==> src/rtl/rv32i_types.sv <==
// rtl/rv32i_types.sv - shared RV32I types for the fetch stage
//
// Provides the PC/instruction word types, the fetch FSM state enum and the
// sequential PC step used by if_stage and if_hold_buf.
package rv32i_types;

  typedef logic [31:0] rv32i_word;
  typedef logic [31:0] rv32i_pc_word;

  typedef enum logic [1:0] {
    FETCH   = 2'd0,
    HOLD    = 2'd1,
    DISCARD = 2'd2
  } if_state_t;

  localparam rv32i_pc_word PC_STEP = 32'd4;

endpackage

==> src/rtl/if_hold_buf.sv <==
// rtl/if_hold_buf.sv - instruction/PC holding register for a stalled fetch
//
// Ports:
//   clk, rst        clock, synchronous active-high reset (clears buffer)
//   load            capture instr_in/pc_in
//   clear           drop buffer contents (load wins if both asserted)
//   instr_in, pc_in data to capture
//   instr, pc       buffered contents
module if_hold_buf
  import rv32i_types::*;
(
  input  logic         clk,
  input  logic         rst,
  input  logic         load,
  input  logic         clear,
  input  rv32i_word    instr_in,
  input  rv32i_pc_word pc_in,
  output rv32i_word    instr,
  output rv32i_pc_word pc
);

  always_ff @(posedge clk) begin
    if (rst || (clear && !load)) begin
      instr <= '0;
      pc    <= '0;
    end else if (load) begin
      instr <= instr_in;
      pc    <= pc_in;
    end
  end

endmodule

==> src/rtl/if_stage.sv <==
// rtl/if_stage.sv - instruction fetch stage with stall hold and redirect discard
//
// Ports:
//   clk, rst                      clock, synchronous active-high reset
//   stall_id                      IF/ID register cannot load this cycle
//   redirect, redirect_pc         replace the fetch stream with redirect_pc
//   imem_read, imem_addr          instruction memory request (one outstanding)
//   imem_rdata, imem_resp         instruction memory response
//   load_if_id, pc_if, instr_if   presented instruction and its load strobe
//   fetch_count, discard_count    performance counters, only when
//                                 IF_STAGE_PERF_EN is defined
module if_stage
  import rv32i_types::*;
#(
  parameter rv32i_pc_word RESET_PC = 32'h4000_0000
) (
  input  logic         clk,
  input  logic         rst,
  input  logic         stall_id,
  input  logic         redirect,
  input  rv32i_pc_word redirect_pc,
  output logic         imem_read,
  output rv32i_pc_word imem_addr,
  input  rv32i_word    imem_rdata,
  input  logic         imem_resp,
  output logic         load_if_id,
  output rv32i_pc_word pc_if,
  output rv32i_word    instr_if
`ifdef IF_STAGE_PERF_EN
  ,
  output logic [31:0]  fetch_count,
  output logic [31:0]  discard_count
`endif
);

  if_state_t    state, state_nxt;
  rv32i_pc_word req_addr, req_nxt;
  rv32i_pc_word next_pc, npc_nxt;
  rv32i_word    hold_instr;
  rv32i_pc_word hold_pc;
  logic         hold_load, hold_clear;

  if_hold_buf u_hold_buf (
    .clk      (clk),
    .rst      (rst),
    .load     (hold_load),
    .clear    (hold_clear),
    .instr_in (imem_rdata),
    .pc_in    (req_addr),
    .instr    (hold_instr),
    .pc       (hold_pc)
  );

  always_ff @(posedge clk) begin
    if (rst) begin
      state    <= FETCH;
      req_addr <= RESET_PC;
      next_pc  <= '0;
    end else begin
      state    <= state_nxt;
      req_addr <= req_nxt;
      next_pc  <= npc_nxt;
    end
  end

  // Redirect always wins; an unanswered request at redirect time must still
  // be drained (DISCARD) so that only one request is ever outstanding.
  always_comb begin
    state_nxt = state;
    req_nxt   = req_addr;
    npc_nxt   = next_pc;
    case (state)
      FETCH: begin
        if (redirect) begin
          if (imem_resp) begin
            req_nxt = redirect_pc;
          end else begin
            state_nxt = DISCARD;
            npc_nxt   = redirect_pc;
          end
        end else if (imem_resp) begin
          if (stall_id) state_nxt = HOLD;
          else          req_nxt   = req_addr + PC_STEP;
        end
      end
      HOLD: begin
        if (redirect) begin
          state_nxt = FETCH;
          req_nxt   = redirect_pc;
        end else if (!stall_id) begin
          state_nxt = FETCH;
          req_nxt   = hold_pc + PC_STEP;
        end
      end
      DISCARD: begin
        if (imem_resp) begin
          state_nxt = FETCH;
          req_nxt   = redirect ? redirect_pc : next_pc;
        end else if (redirect) begin
          npc_nxt = redirect_pc;
        end
      end
      default: state_nxt = FETCH;
    endcase
  end

  always_comb begin
    imem_read  = !rst && (state != HOLD);
    imem_addr  = req_addr;
    load_if_id = 1'b0;
    hold_load  = 1'b0;
    hold_clear = 1'b0;
    pc_if      = req_addr;
    instr_if   = imem_rdata;
    if (state == HOLD) begin
      pc_if    = hold_pc;
      instr_if = hold_instr;
    end
    if (!rst) begin
      case (state)
        FETCH: begin
          if (imem_resp && !redirect) begin
            if (stall_id) hold_load  = 1'b1;
            else          load_if_id = 1'b1;
          end
        end
        HOLD: begin
          if (redirect)       hold_clear = 1'b1;
          else if (!stall_id) load_if_id = 1'b1;
        end
        default: ;
      endcase
    end
  end

`ifdef IF_STAGE_PERF_EN
  logic dropped;

  // A response is dropped in DISCARD or when it meets a redirect in FETCH;
  // a hold buffer is dropped when a redirect arrives in HOLD.
  assign dropped = !rst && ((imem_resp && (state == DISCARD || (state == FETCH && redirect)))
                            || (state == HOLD && redirect));

  always_ff @(posedge clk) begin
    if (rst) begin
      fetch_count   <= '0;
      discard_count <= '0;
    end else begin
      fetch_count   <= fetch_count + {31'd0, load_if_id};
      discard_count <= discard_count + {31'd0, dropped};
    end
  end
`endif

endmodule

==> config.mk <==
export PLATFORM = ihp-sg13g2
export DESIGN_NAME = if_stage
export DESIGN_NICKNAME = d
export VERILOG_FILES = /design/src/rtl/rv32i_types.sv /design/src/rtl/if_hold_buf.sv /design/src/rtl/if_stage.sv
export SDC_FILE = /design/constraint.sdc
export NUM_CORES = 1
export LEC_CHECK = 0
export BUFFER_PORTS_ARGS = -buffer_cell sg13g2_buf_4
export CAP_MARGIN = 0
export CORE_MARGIN = 20
export CORE_UTILIZATION = 45
export DETAILED_ROUTE_END_ITERATION = 8
export GPL_ROUTABILITY_DRIVEN = 0
export HOLD_SLACK_MARGIN = 0.08
export PLACE_DENSITY = 0.67
export SKIP_LAST_GASP = 1
export SLEW_MARGIN = 10
export SYNTH_ARGS = -nofsm -noshare
export SYNTH_HDL_FRONTEND = slang
export SYNTH_SLANG_ARGS = --single-unit
==> constraint.sdc <==
create_clock -name clk -period 1.69 [get_ports clk]
set_input_delay 0.2535 -clock clk [delete_from_list [all_inputs] [get_ports clk]]
set_output_delay 0.2535 -clock clk [all_outputs]
set_load 0.03 [all_outputs]
Yosys cells after proc, flatten, opt, wreduce, memory -nomap -nowiden

Index checks and enable logic that the tools add are counted.

Add/subtract/negate cells: 2
Equal/unequal tests: 13
Multiplexer cells: 35
Reductions and logical operators: 13

Operators by type and width:

| kind                                                             | count |
|---|---|
| 32-bit 2-to-1 mux                                                | 13 |
| 32-bit case mux with 3 select lines                              | 1 |
| 32-bit by 3-bit adder with 32-bit output (second input constant) | 2 |
| 32-bit case mux with 2 select lines                              | 1 |
| 3-bit != test (second input constant)                            | 5 |
| 2-bit 2-to-1 mux                                                 | 7 |
| 1-bit 2-to-1 mux                                                 | 11 |
| 2-bit != test (second input constant)                            | 5 |
| 5-bit AND reduction                                              | 2 |
| 2-bit case mux with 3 select lines                               | 1 |
| 4-bit AND reduction                                              | 1 |
| 1-bit logical AND                                                | 3 |
| 1-bit zero test                                                  | 3 |
| 3-bit nonzero test                                               | 1 |
| 2-bit by 1-bit == test with 1-bit output (second input constant) | 1 |
| 2-bit == test (second input constant)                            | 1 |
| 2-bit zero test                                                  | 1 |
| 2-bit by 1-bit != test with 1-bit output (second input constant) | 1 |
| 1-bit case mux with 2 select lines                               | 1 |
| 2-bit nonzero test                                               | 1 |
| 1-bit logical OR                                                 | 1 |

Bits in registers: 130
Input port bits: 69
Output and inout bits: 98
Logic and storage cells: 68

Longest topological paths before layout

Gate-level depths: netlist (run 1).

Depth in word-level cells: 8
Depth in mapped cells: 9
Depth with buffers taken out: 6

Cells and area by module

A second synthesis (run 1) with hierarchy kept.

Cells, all modules: 1,001
Area total of the unflattened synthesis: 16,029.8 µm²

Modules (own cells, without submodules):

| module      | times used | cells each | area an instance (µm²) | seq. area each (µm²) |
|---|---|---|---|---|
| if_stage    | 1          | 715        | 10,407.0               | 3,233.3 |
| if_hold_buf | 1          | 286        | 5,622.8                | 3,135.3 |

Worst setup path before layout (run 1)

Ideal clock, no wire load.

Path type: register to register
Start: register req_addr[4] (netlist: imem_addr[4])
End: register req_addr[26] (netlist: imem_addr[26])
Library setup time: 0.123 ns
Arrival time: 1.432 ns
Setup slack: 0.136 ns
Cell stages (with the launch flop): 10
Period minus slack after synthesis: 1.554 ns
Cell sequence: dfrbpq_1 > buf_8 > nand4_1 > buf_4 > nor4_2 > buf_8 > nand3_1 > xnor2_1 > a221oi_1 > nor2_1

Cells in the longest elaborated chain, start to end: 5

Ends and longest elaborated chain:

| what                                     | line           | source |
|---|---|---|
| start: declaration                       | if_stage.sv:37 | `rv32i_pc_word req_addr, req_nxt;` |
| start signal: assignment                 | if_stage.sv:61 | `req_addr <= req_nxt;` |
| 32-bit by 3-bit adder with 32-bit output | if_stage.sv:83 | `else req_nxt = req_addr + PC_STEP;` |
| 32-bit 2-to-1 mux                        | if_stage.sv:82 | `if (stall_id) state_nxt = HOLD;` |
| 32-bit 2-to-1 mux                        | if_stage.sv:81 | `end else if (imem_resp) begin` |
| 32-bit 2-to-1 mux                        | if_stage.sv:74 | `if (redirect) begin` |
| 32-bit case mux with 3 select lines      | if_stage.sv:72 | `case (state)` |

No other way between the ends. The select of a mux whose other input is x is not followed.
A chain may end at the register's enable or synchronous reset.

Worst setup path in the final report (run 1)

Start: register state[1]
End: output port instr_if[10]

Cells in the longest elaborated chain, start to end: 2

Ends and longest elaborated chain:

| what                                     | line            | source |
|---|---|---|
| start: declaration                       | if_stage.sv:36  | `if_state_t state, state_nxt;` |
| start signal: assignment                 | if_stage.sv:60  | `state <= state_nxt;` |
| 2-bit by 1-bit == test with 1-bit output | if_stage.sv:115 | `if (state == HOLD) begin` |
| 32-bit 2-to-1 mux                        | if_stage.sv:115 |  |
| end: declaration                         | if_stage.sv:28  | `output rv32i_word instr_if` |

No other way between the ends.

==> key figures, run 1 <==
Run status
  • Status: complete, but fails checks
  • Violated checks: fanout limit

Critical path
  • Most used cell along the critical path: buf_4
  • Nature of the critical path startpoint: flip-flop
  • Worst setup EP type: primary output
  • Max stage delay cell, worst path: dfrbpq_2
  • Peak fanout along the critical path: 8
  • Required time worst endpoint: 1.44 ns
  • Critical path cell sequence: nand2b_1 > buf_8 > buf_1 > buf_4 > mux2_1 > buf_4
  • CP Class: flip-flop to primary output
  • Critical Path Max Stage Delay: 0.22 ns
  • Arrival time at the worst endpoint: 1.33 ns

Detailed routing
  • Post-DRT Antenna Nets: 0
  • Vias per cell: 5.71
  • DRT iter0 DRCs: 476
  • Vias: 8,251
  • # DRC: 0
  • WL per Instance: 26.9 µm
  • Routed wire length: 38,800 µm
  • TritonRoute pass-1 iters: 5

Pwr
  • Logic pwr share: 11.7%
  • Sw Share: 19.4%
  • Clock share of power: 42.1%
  • PwrDens: 452 nW/µm²
  • P_sw: 1.83 mW
  • Flop pwr share: 46.2%
  • P_leak: 814 nW
  • P_int: 7.61 mW
  • VDD IR-drop max: 8.12 mV

Global route
  • Initial antenna violation count: 0
  • Vias in the first global route: 8,541
  • First-pass GRT wire length: 58,500 µm
  • Largest net degree at the start of global routing: 17
  • GRT overflow: 0
  • Total track usage: 10.6%

Timing
  • Setup TNS: 0 ns
  • Final setup fails: 0
  • Worst slew pin tran: 0.414 ns
  • RSZ-0062 raised after global routing: false
  • Peak Freq: 0.630 GHz
  • Period utilization: 93.9%
  • Tmin final: 1.59 ns
  • Final hold viol count: 0
  • Max-fanout violation count: 1
  • Rel. slew slack: 83.5%
  • Setup Skew: 0.00427 ns
  • Max Transition Viols Final: 0

Layout
  • Final instance area: 20,900 µm²
  • Share of cells above drive strength 1: 17.5%
  • Most frequent cells in the layout: nand2_1, buf_4, tiehi
  • # nets final: 1,513
  • Area Overhead vs Synth: 42.9%
  • Commonest non-fill, non-tap cell in the layout: nand2_1
  • Diode count: 0

Floorplanning
  • Ports: 167
  • Core ar.: 31,300 µm²
  • DIE HEIGHT: 220 µm
  • # rows: 46
  • DIE AREA: 48,500 µm²
  • Tap cells: 0
  • Initial Util: 46.7%
  • Die Wd: 220 µm

Place
  • HPWL Detailed: 30,500 µm
  • PortBufs: 166
  • Post-Place Cell Area: 18,200 µm²

Clock network
  • CTS Buf Count: 49
  • CTS tree: done
  • Root buffer cell: buf_8
  • CTS H-tree depth: 5
  • Worst-path clk slew: 0.03 ns
  • Clock latency on the worst-skew pair: 0.37 ns
  • Deepest clock path buffer count: 3
  • Num Clock Sinks: 130

Synth
  • Primary FF master, synth: dfrbpq_1
  • Synth unique cells: 33
  • Cell count after synthesis: 982
  • Sequential element share of the synthesized area: 43.6%
  • Synth Area per Inst: 14.9 µm²
  • Seq cells post-synth: 130
  • Synth Cell Area: 14,600 µm²
  • Yosys warning total: 1

Run
  • Maxcap violations: 0

Worst hold path
  • Worst hold path class: input port to flip-flop
[power groups by stage]
| stage | Sequential, mW | Combinational [mW] | Clock [mW] |
|---|---|---|---|
| 6_report | 4.36 | 1.11 | 3.97 |
| 5_1_grt | 4.37 | 1.19 | 4.14 |
| 3_5_place_dp | 4.39 | 0.996 | 0 |
| 4_1_cts | 4.36 | 1.10 | 3.99 |
| 2_1_floorplan | 4.42 | 0.506 | 0 |
| 3_3_place_gp | 4.39 | 0.993 | 0 |
[logic make-up after synthesis]
group	Yosys count	share of synthesized area, %
AND/OR/NAND/NOR	403	22.6
AO/OA/AOI/OAI	228	15.6
flip-flops	130	43.6
buffers and inverters	122	6.96
multiplexers	57	7.08
XOR/XNOR	41	4.07
other	1	0.0497
[layer usage]
metal   track usage [%]  wire length [µm]  vias up  share of wire [%]
Metal5                0                18        -              0.046
Metal4            0.210              1380        2                3.6
Metal3             18.4             18600      206                 48
Metal2             24.4             18800     3770                 48
Metal1                -                 -     4273                  -
[synthesized netlist by cell type (9+ instances only)]
cell type    n  share of area [%]
nand3_1     31                1.9
xor2_1       9               0.89
and2_1      14               0.87
a22oi_1     22                1.6
buf_2       25                1.6
nor3_1      13               0.81
a221oi_1    25                2.5
nor2_1      34                1.7
nand4_1     23                1.7
a21oi_1    119                7.4
xnor2_1     32                3.2
mux2_1      57                7.1
dfrbpq_1   130                 44
nand2_1    248                 12
o21ai_1     52                3.2
a21o_1      10               0.87
buf_1       69                3.4
nor4_1      10               0.75
inv_1       19               0.71
[path summary, 6_finish.rpt]
kind | cells after the start | slack (ns) | to | from
worst min-delay path | 3 | 0.22 | next_pc[13] | rst
worst max-delay path | 6 | 0.10 | instr_if[10] | state[1]
worst max register to register | 9 | 0.13 | imem_addr[30] | state[0]
worst min register to register | 2 | 0.29 | next_pc[6] | next_pc[6]
[what timing repair did]
item / 4_1_cts / 5_1_grt
resized for setup: 10 / 9
hold buffers: 66 / 0
pin swaps: 0 / 2
setup endpoints to repair: 58 / 58
setup buffers: 2 / 3
hold endpoints to repair: 66 / 0
[stage by stage]
stage / utilization (%) / setup slack [ns] / std cells / total power [mW] / hold WS (ns)
after floorplan: - / 0.136 / 1111 / 4.93 / 0.276
after global placement: 58.1 / 0.136 / 1322 / 5.38 / 0.286
after detailed placement: 58.1 / 0.0796 / 1322 / 5.39 / 0.291
after CTS: 66.5 / -0.00743 / 1441 / 9.45 / 0.189
after global routing: 66.7 / 0.0000639 / 1444 / 9.70 / 0.200
final: 66.7 / 0.103 / 1444 / 9.44 / 0.217
[state kept, by name (all words and copies together), names as in the netlist]
register	cells
imem_addr	32
next_pc	32
u_hold_buf.instr	32
u_hold_buf.pc	32
state	2
[worst max-delay path, delay by kind of cell, from the launching register on]
kind / cells / cell delay (ns)
simple gates: 1 / 0.13
buf+inv: 4 / 0.45
flops: 1 / 0.22
mux: 1 / 0.17
[cell type report]
type	count	area, µm²
Fill cell	1530	10400
Tie cell	130	943
Sequential cell	130	6370
Inverter	19	103
Timing Repair Buffer	385	4720
Clock buffer	49	1500
Multi-Input combinational cell	729	7220
Clock inverter	2	10.9
No activity file was read; power rests on OpenSTA's default activity.
==> run 2: changes to the inputs <==
CTS_BUF_LIST = sg13g2_buf_4 sg13g2_buf_8   (was not set)
==> run 2 against run 1 <==
Net effect:
- the flow still finishes with violations (fanout limit)
- global-route usage down 0.31 points
- worst setup slack worse by 0.022 ns
- sequential power about the same
- power decreased by 9.7%
- design area down 6.8%
- critical path type unchanged
- highest routed layer is now Metal4
==> key figures, run 2 (synthesis gave the netlist of run 1 again) <==
Run status
  • Status: complete, but fails checks (unchanged)
  • Violated checks: fanout limit (unchanged)

Clock network
  • Clock latency on the worst-skew pair: 0.30 ns (was 0.37 ns)
  • Num Clock Sinks: 130 (unchanged)
  • Root buffer cell: buf_8 (unchanged)
  • Worst-path clk slew: 0.03 ns (about the same)
  • CTS Buf Count: 49 (unchanged)
  • CTS H-tree depth: 5 (unchanged)
  • CTS tree: done (unchanged)
  • Deepest clock path buffer count: 3 (unchanged)

Timing
  • Final setup fails: 0 (unchanged)
  • Setup Skew: 0.00920 ns (was 0.00427 ns)
  • Max Transition Viols Final: 0 (unchanged)
  • Period utilization: 95.2% (was 93.9%)
  • RSZ-0062 raised after global routing: false (unchanged)
  • Max-fanout violation count: 1 (unchanged)
  • Worst slew pin tran: 0.407 ns (was 0.414 ns)
  • Rel. slew slack: 83.8% (was 83.5%)
  • Tmin final: 1.61 ns (was 1.59 ns)
  • Final hold viol count: 0 (unchanged)
  • Peak Freq: 0.622 GHz (was 0.630 GHz)
  • Final Worst Setup Slack: 0.0810 ns (was 0.103 ns)

Detailed routing
  • WL per Instance: 27.3 µm (was 26.9 µm)
  • TritonRoute pass-1 iters: 4 (was 5)
  • DRT iter0 DRCs: 458 (was 476)
  • Vias: 7,973 (was 8,251)
  • # DRC: 0 (unchanged)
  • Vias per cell: 5.78 (was 5.71)
  • Routed wire length: 37,600 µm (was 38,800 µm)
  • Post-DRT Antenna Nets: 0 (unchanged)

Layout
  • Final instance area: 19,400 µm² (was 20,900 µm²)
  • Diode count: 0 (unchanged)
  • # nets final: 1,448 (was 1,513)
  • Commonest non-fill, non-tap cell in the layout: nand2_1 (unchanged)
  • Most frequent cells in the layout: nand2_1, buf_4, tiehi (unchanged)
  • Area Overhead vs Synth: 33.1% (was 42.9%)
  • Share of cells above drive strength 1: 18.1% (was 17.5%)

Worst hold path
  • Hold EP: next_pc[23] (was next_pc[13])
  • Hold Path Depth: 3 (unchanged)
  • Min-Delay Startpoint: redirect_pc[23] (was rst)
  • Worst hold path class: input port to flip-flop (unchanged)

Critical path
  • CP Class: flip-flop to primary output (unchanged)
  • RR Startpoint: state[0] (unchanged)
  • Required time worst endpoint: 1.44 ns (about the same)
  • Critical path cell sequence: nor2b_2 > buf_2 > nand2_1 > o21ai_1 > buf_4 (was nand2b_1 > buf_8 > buf_1 > buf_4 > mux2_1 > buf_4)
  • Peak fanout along the critical path: 8 (unchanged)
  • Worst setup EP type: primary output (unchanged)
  • Critical Path Max Stage Delay: 0.28 ns (was 0.22 ns)
  • Arrival time at the worst endpoint: 1.36 ns (was 1.33 ns)
  • Max stage delay cell, worst path: nor2b_2 (was dfrbpq_2)
  • Nature of the critical path startpoint: flip-flop (unchanged)
  • Worst-case reg-to-reg path depth: 8 (was 9)
  • Worst R2R End: imem_addr[4] (was imem_addr[30])
  • Flop-to-flop setup slack: 0.15 ns (was 0.13 ns)

Global route
  • GRT overflow: 0 (unchanged)
  • Largest net degree at the start of global routing: 17 (unchanged)
  • Vias in the first global route: 8,250 (was 8,541)
  • First-pass GRT wire length: 56,600 µm (was 58,500 µm)
  • Initial antenna violation count: 0 (unchanged)
  • Total track usage: 10.3% (was 10.6%)

Floorplanning
  • Core ar.: 31,300 µm² (unchanged)
  • Ports: 167 (unchanged)
  • Die Wd: 220 µm (unchanged)
  • Tap cells: 0 (unchanged)
  • DIE AREA: 48,500 µm² (unchanged)
  • DIE HEIGHT: 220 µm (unchanged)
  • # rows: 46 (unchanged)
  • Initial Util: 46.7% (unchanged)

Run
  • Maxcap violations: 0 (unchanged)

Pwr
  • PwrDens: 438 nW/µm² (was 452 nW/µm²)
  • Power Total: 8.52 mW (was 9.44 mW)
  • P_leak: 862 nW (was 814 nW)
  • VDD IR-drop max: 6.97 mV (was 8.12 mV)

Place
  • HPWL Detailed: 30,500 µm (unchanged)
  • Post-place setup slack: 0.0796 ns (unchanged)
  • Post-Place Cell Area: 18,200 µm² (unchanged)
  • PortBufs: 166 (unchanged)
[run 2: layout make-up]
class / instances / area (µm²)
tie: 130 / 943
fill: 1666 / 11800
inverter: 19 / 103
multi-input combinational: 729 / 7230
clock buffer: 49 / 1160
clock inverter: 2 / 10.9
sequential: 130 / 6370
timing repair buffer: 320 / 3640
[run 2: metal layers]
| metal | up-vias | GRT usage [%] | share of wire [%] | wire [µm] |
|---|---|---|---|---|
| Metal1 | 4142 | - | - | - |
| Metal5 | - | 0 | 0 | 0 |
| Metal2 | 3646 | 23.3 | 48 | 18100 |
| Metal3 | 185 | 18.3 | 49 | 18500 |
| Metal4 | 0 | 0.0457 | 2.8 | 1040 |
[run 2: metrics by stage]
step / cells / utilization, % / hold WS (ns) / setup TNS (ns)
after floorplan: 1111 / - / 0.276 / 0
after global placement: 1322 / 58.1 / 0.286 / 0
after detailed placement: 1322 / 58.1 / 0.291 / 0
after CTS: 1373 / 61.9 / 0.0824 / -0.194
after global routing: 1379 / 62.1 / 0.102 / 0
final: 1379 / 62.1 / 0.124 / 0
[run 2: power by group]
part	total [mW]	internal [mW]	switching (mW)
clock network	3.16	2.12	1.04
logic	1.01	0.416	0.589
registers	4.36	4.31	0.0547
total	8.52	6.84	1.68
[run 2: critical path, delay by kind of cell (launching register included)]
family / cells / cell delay (ns)
compound gates: 1 / 0.09
simple gates: 2 / 0.35
buf+inv: 2 / 0.35
flops: 1 / 0.27
[run 2: timing repair]
action / in CTS / in global routing
gates cloned: 0 / 0
pin swaps: 0 / 2
setup endpoints to repair: 56 / 50
endpoints found under the hold margin: 0 / 1
setup buffers: 0 / 5
resized for setup: 7 / 7
hold buffers: 0 / 1
[run 2: worst max path at each step]
stage | start | endpoint | slack, ns | cells after the start
4_1_cts | state[1] | instr_if[10] | -0.03 | 6
5_1_grt | u_hold_buf.pc[13] | imem_addr[19] | 0.003 | 7
2_1_floorplan | imem_addr[4] | imem_addr[26] | 0.14 | 9
6_report | state[0] | pc_if[13] | 0.08 | 5
3_5_place_dp | redirect | u_hold_buf.instr[15] | 0.08 | 8
3_3_place_gp | u_hold_buf.pc[10] | imem_addr[21] | 0.14 | 8
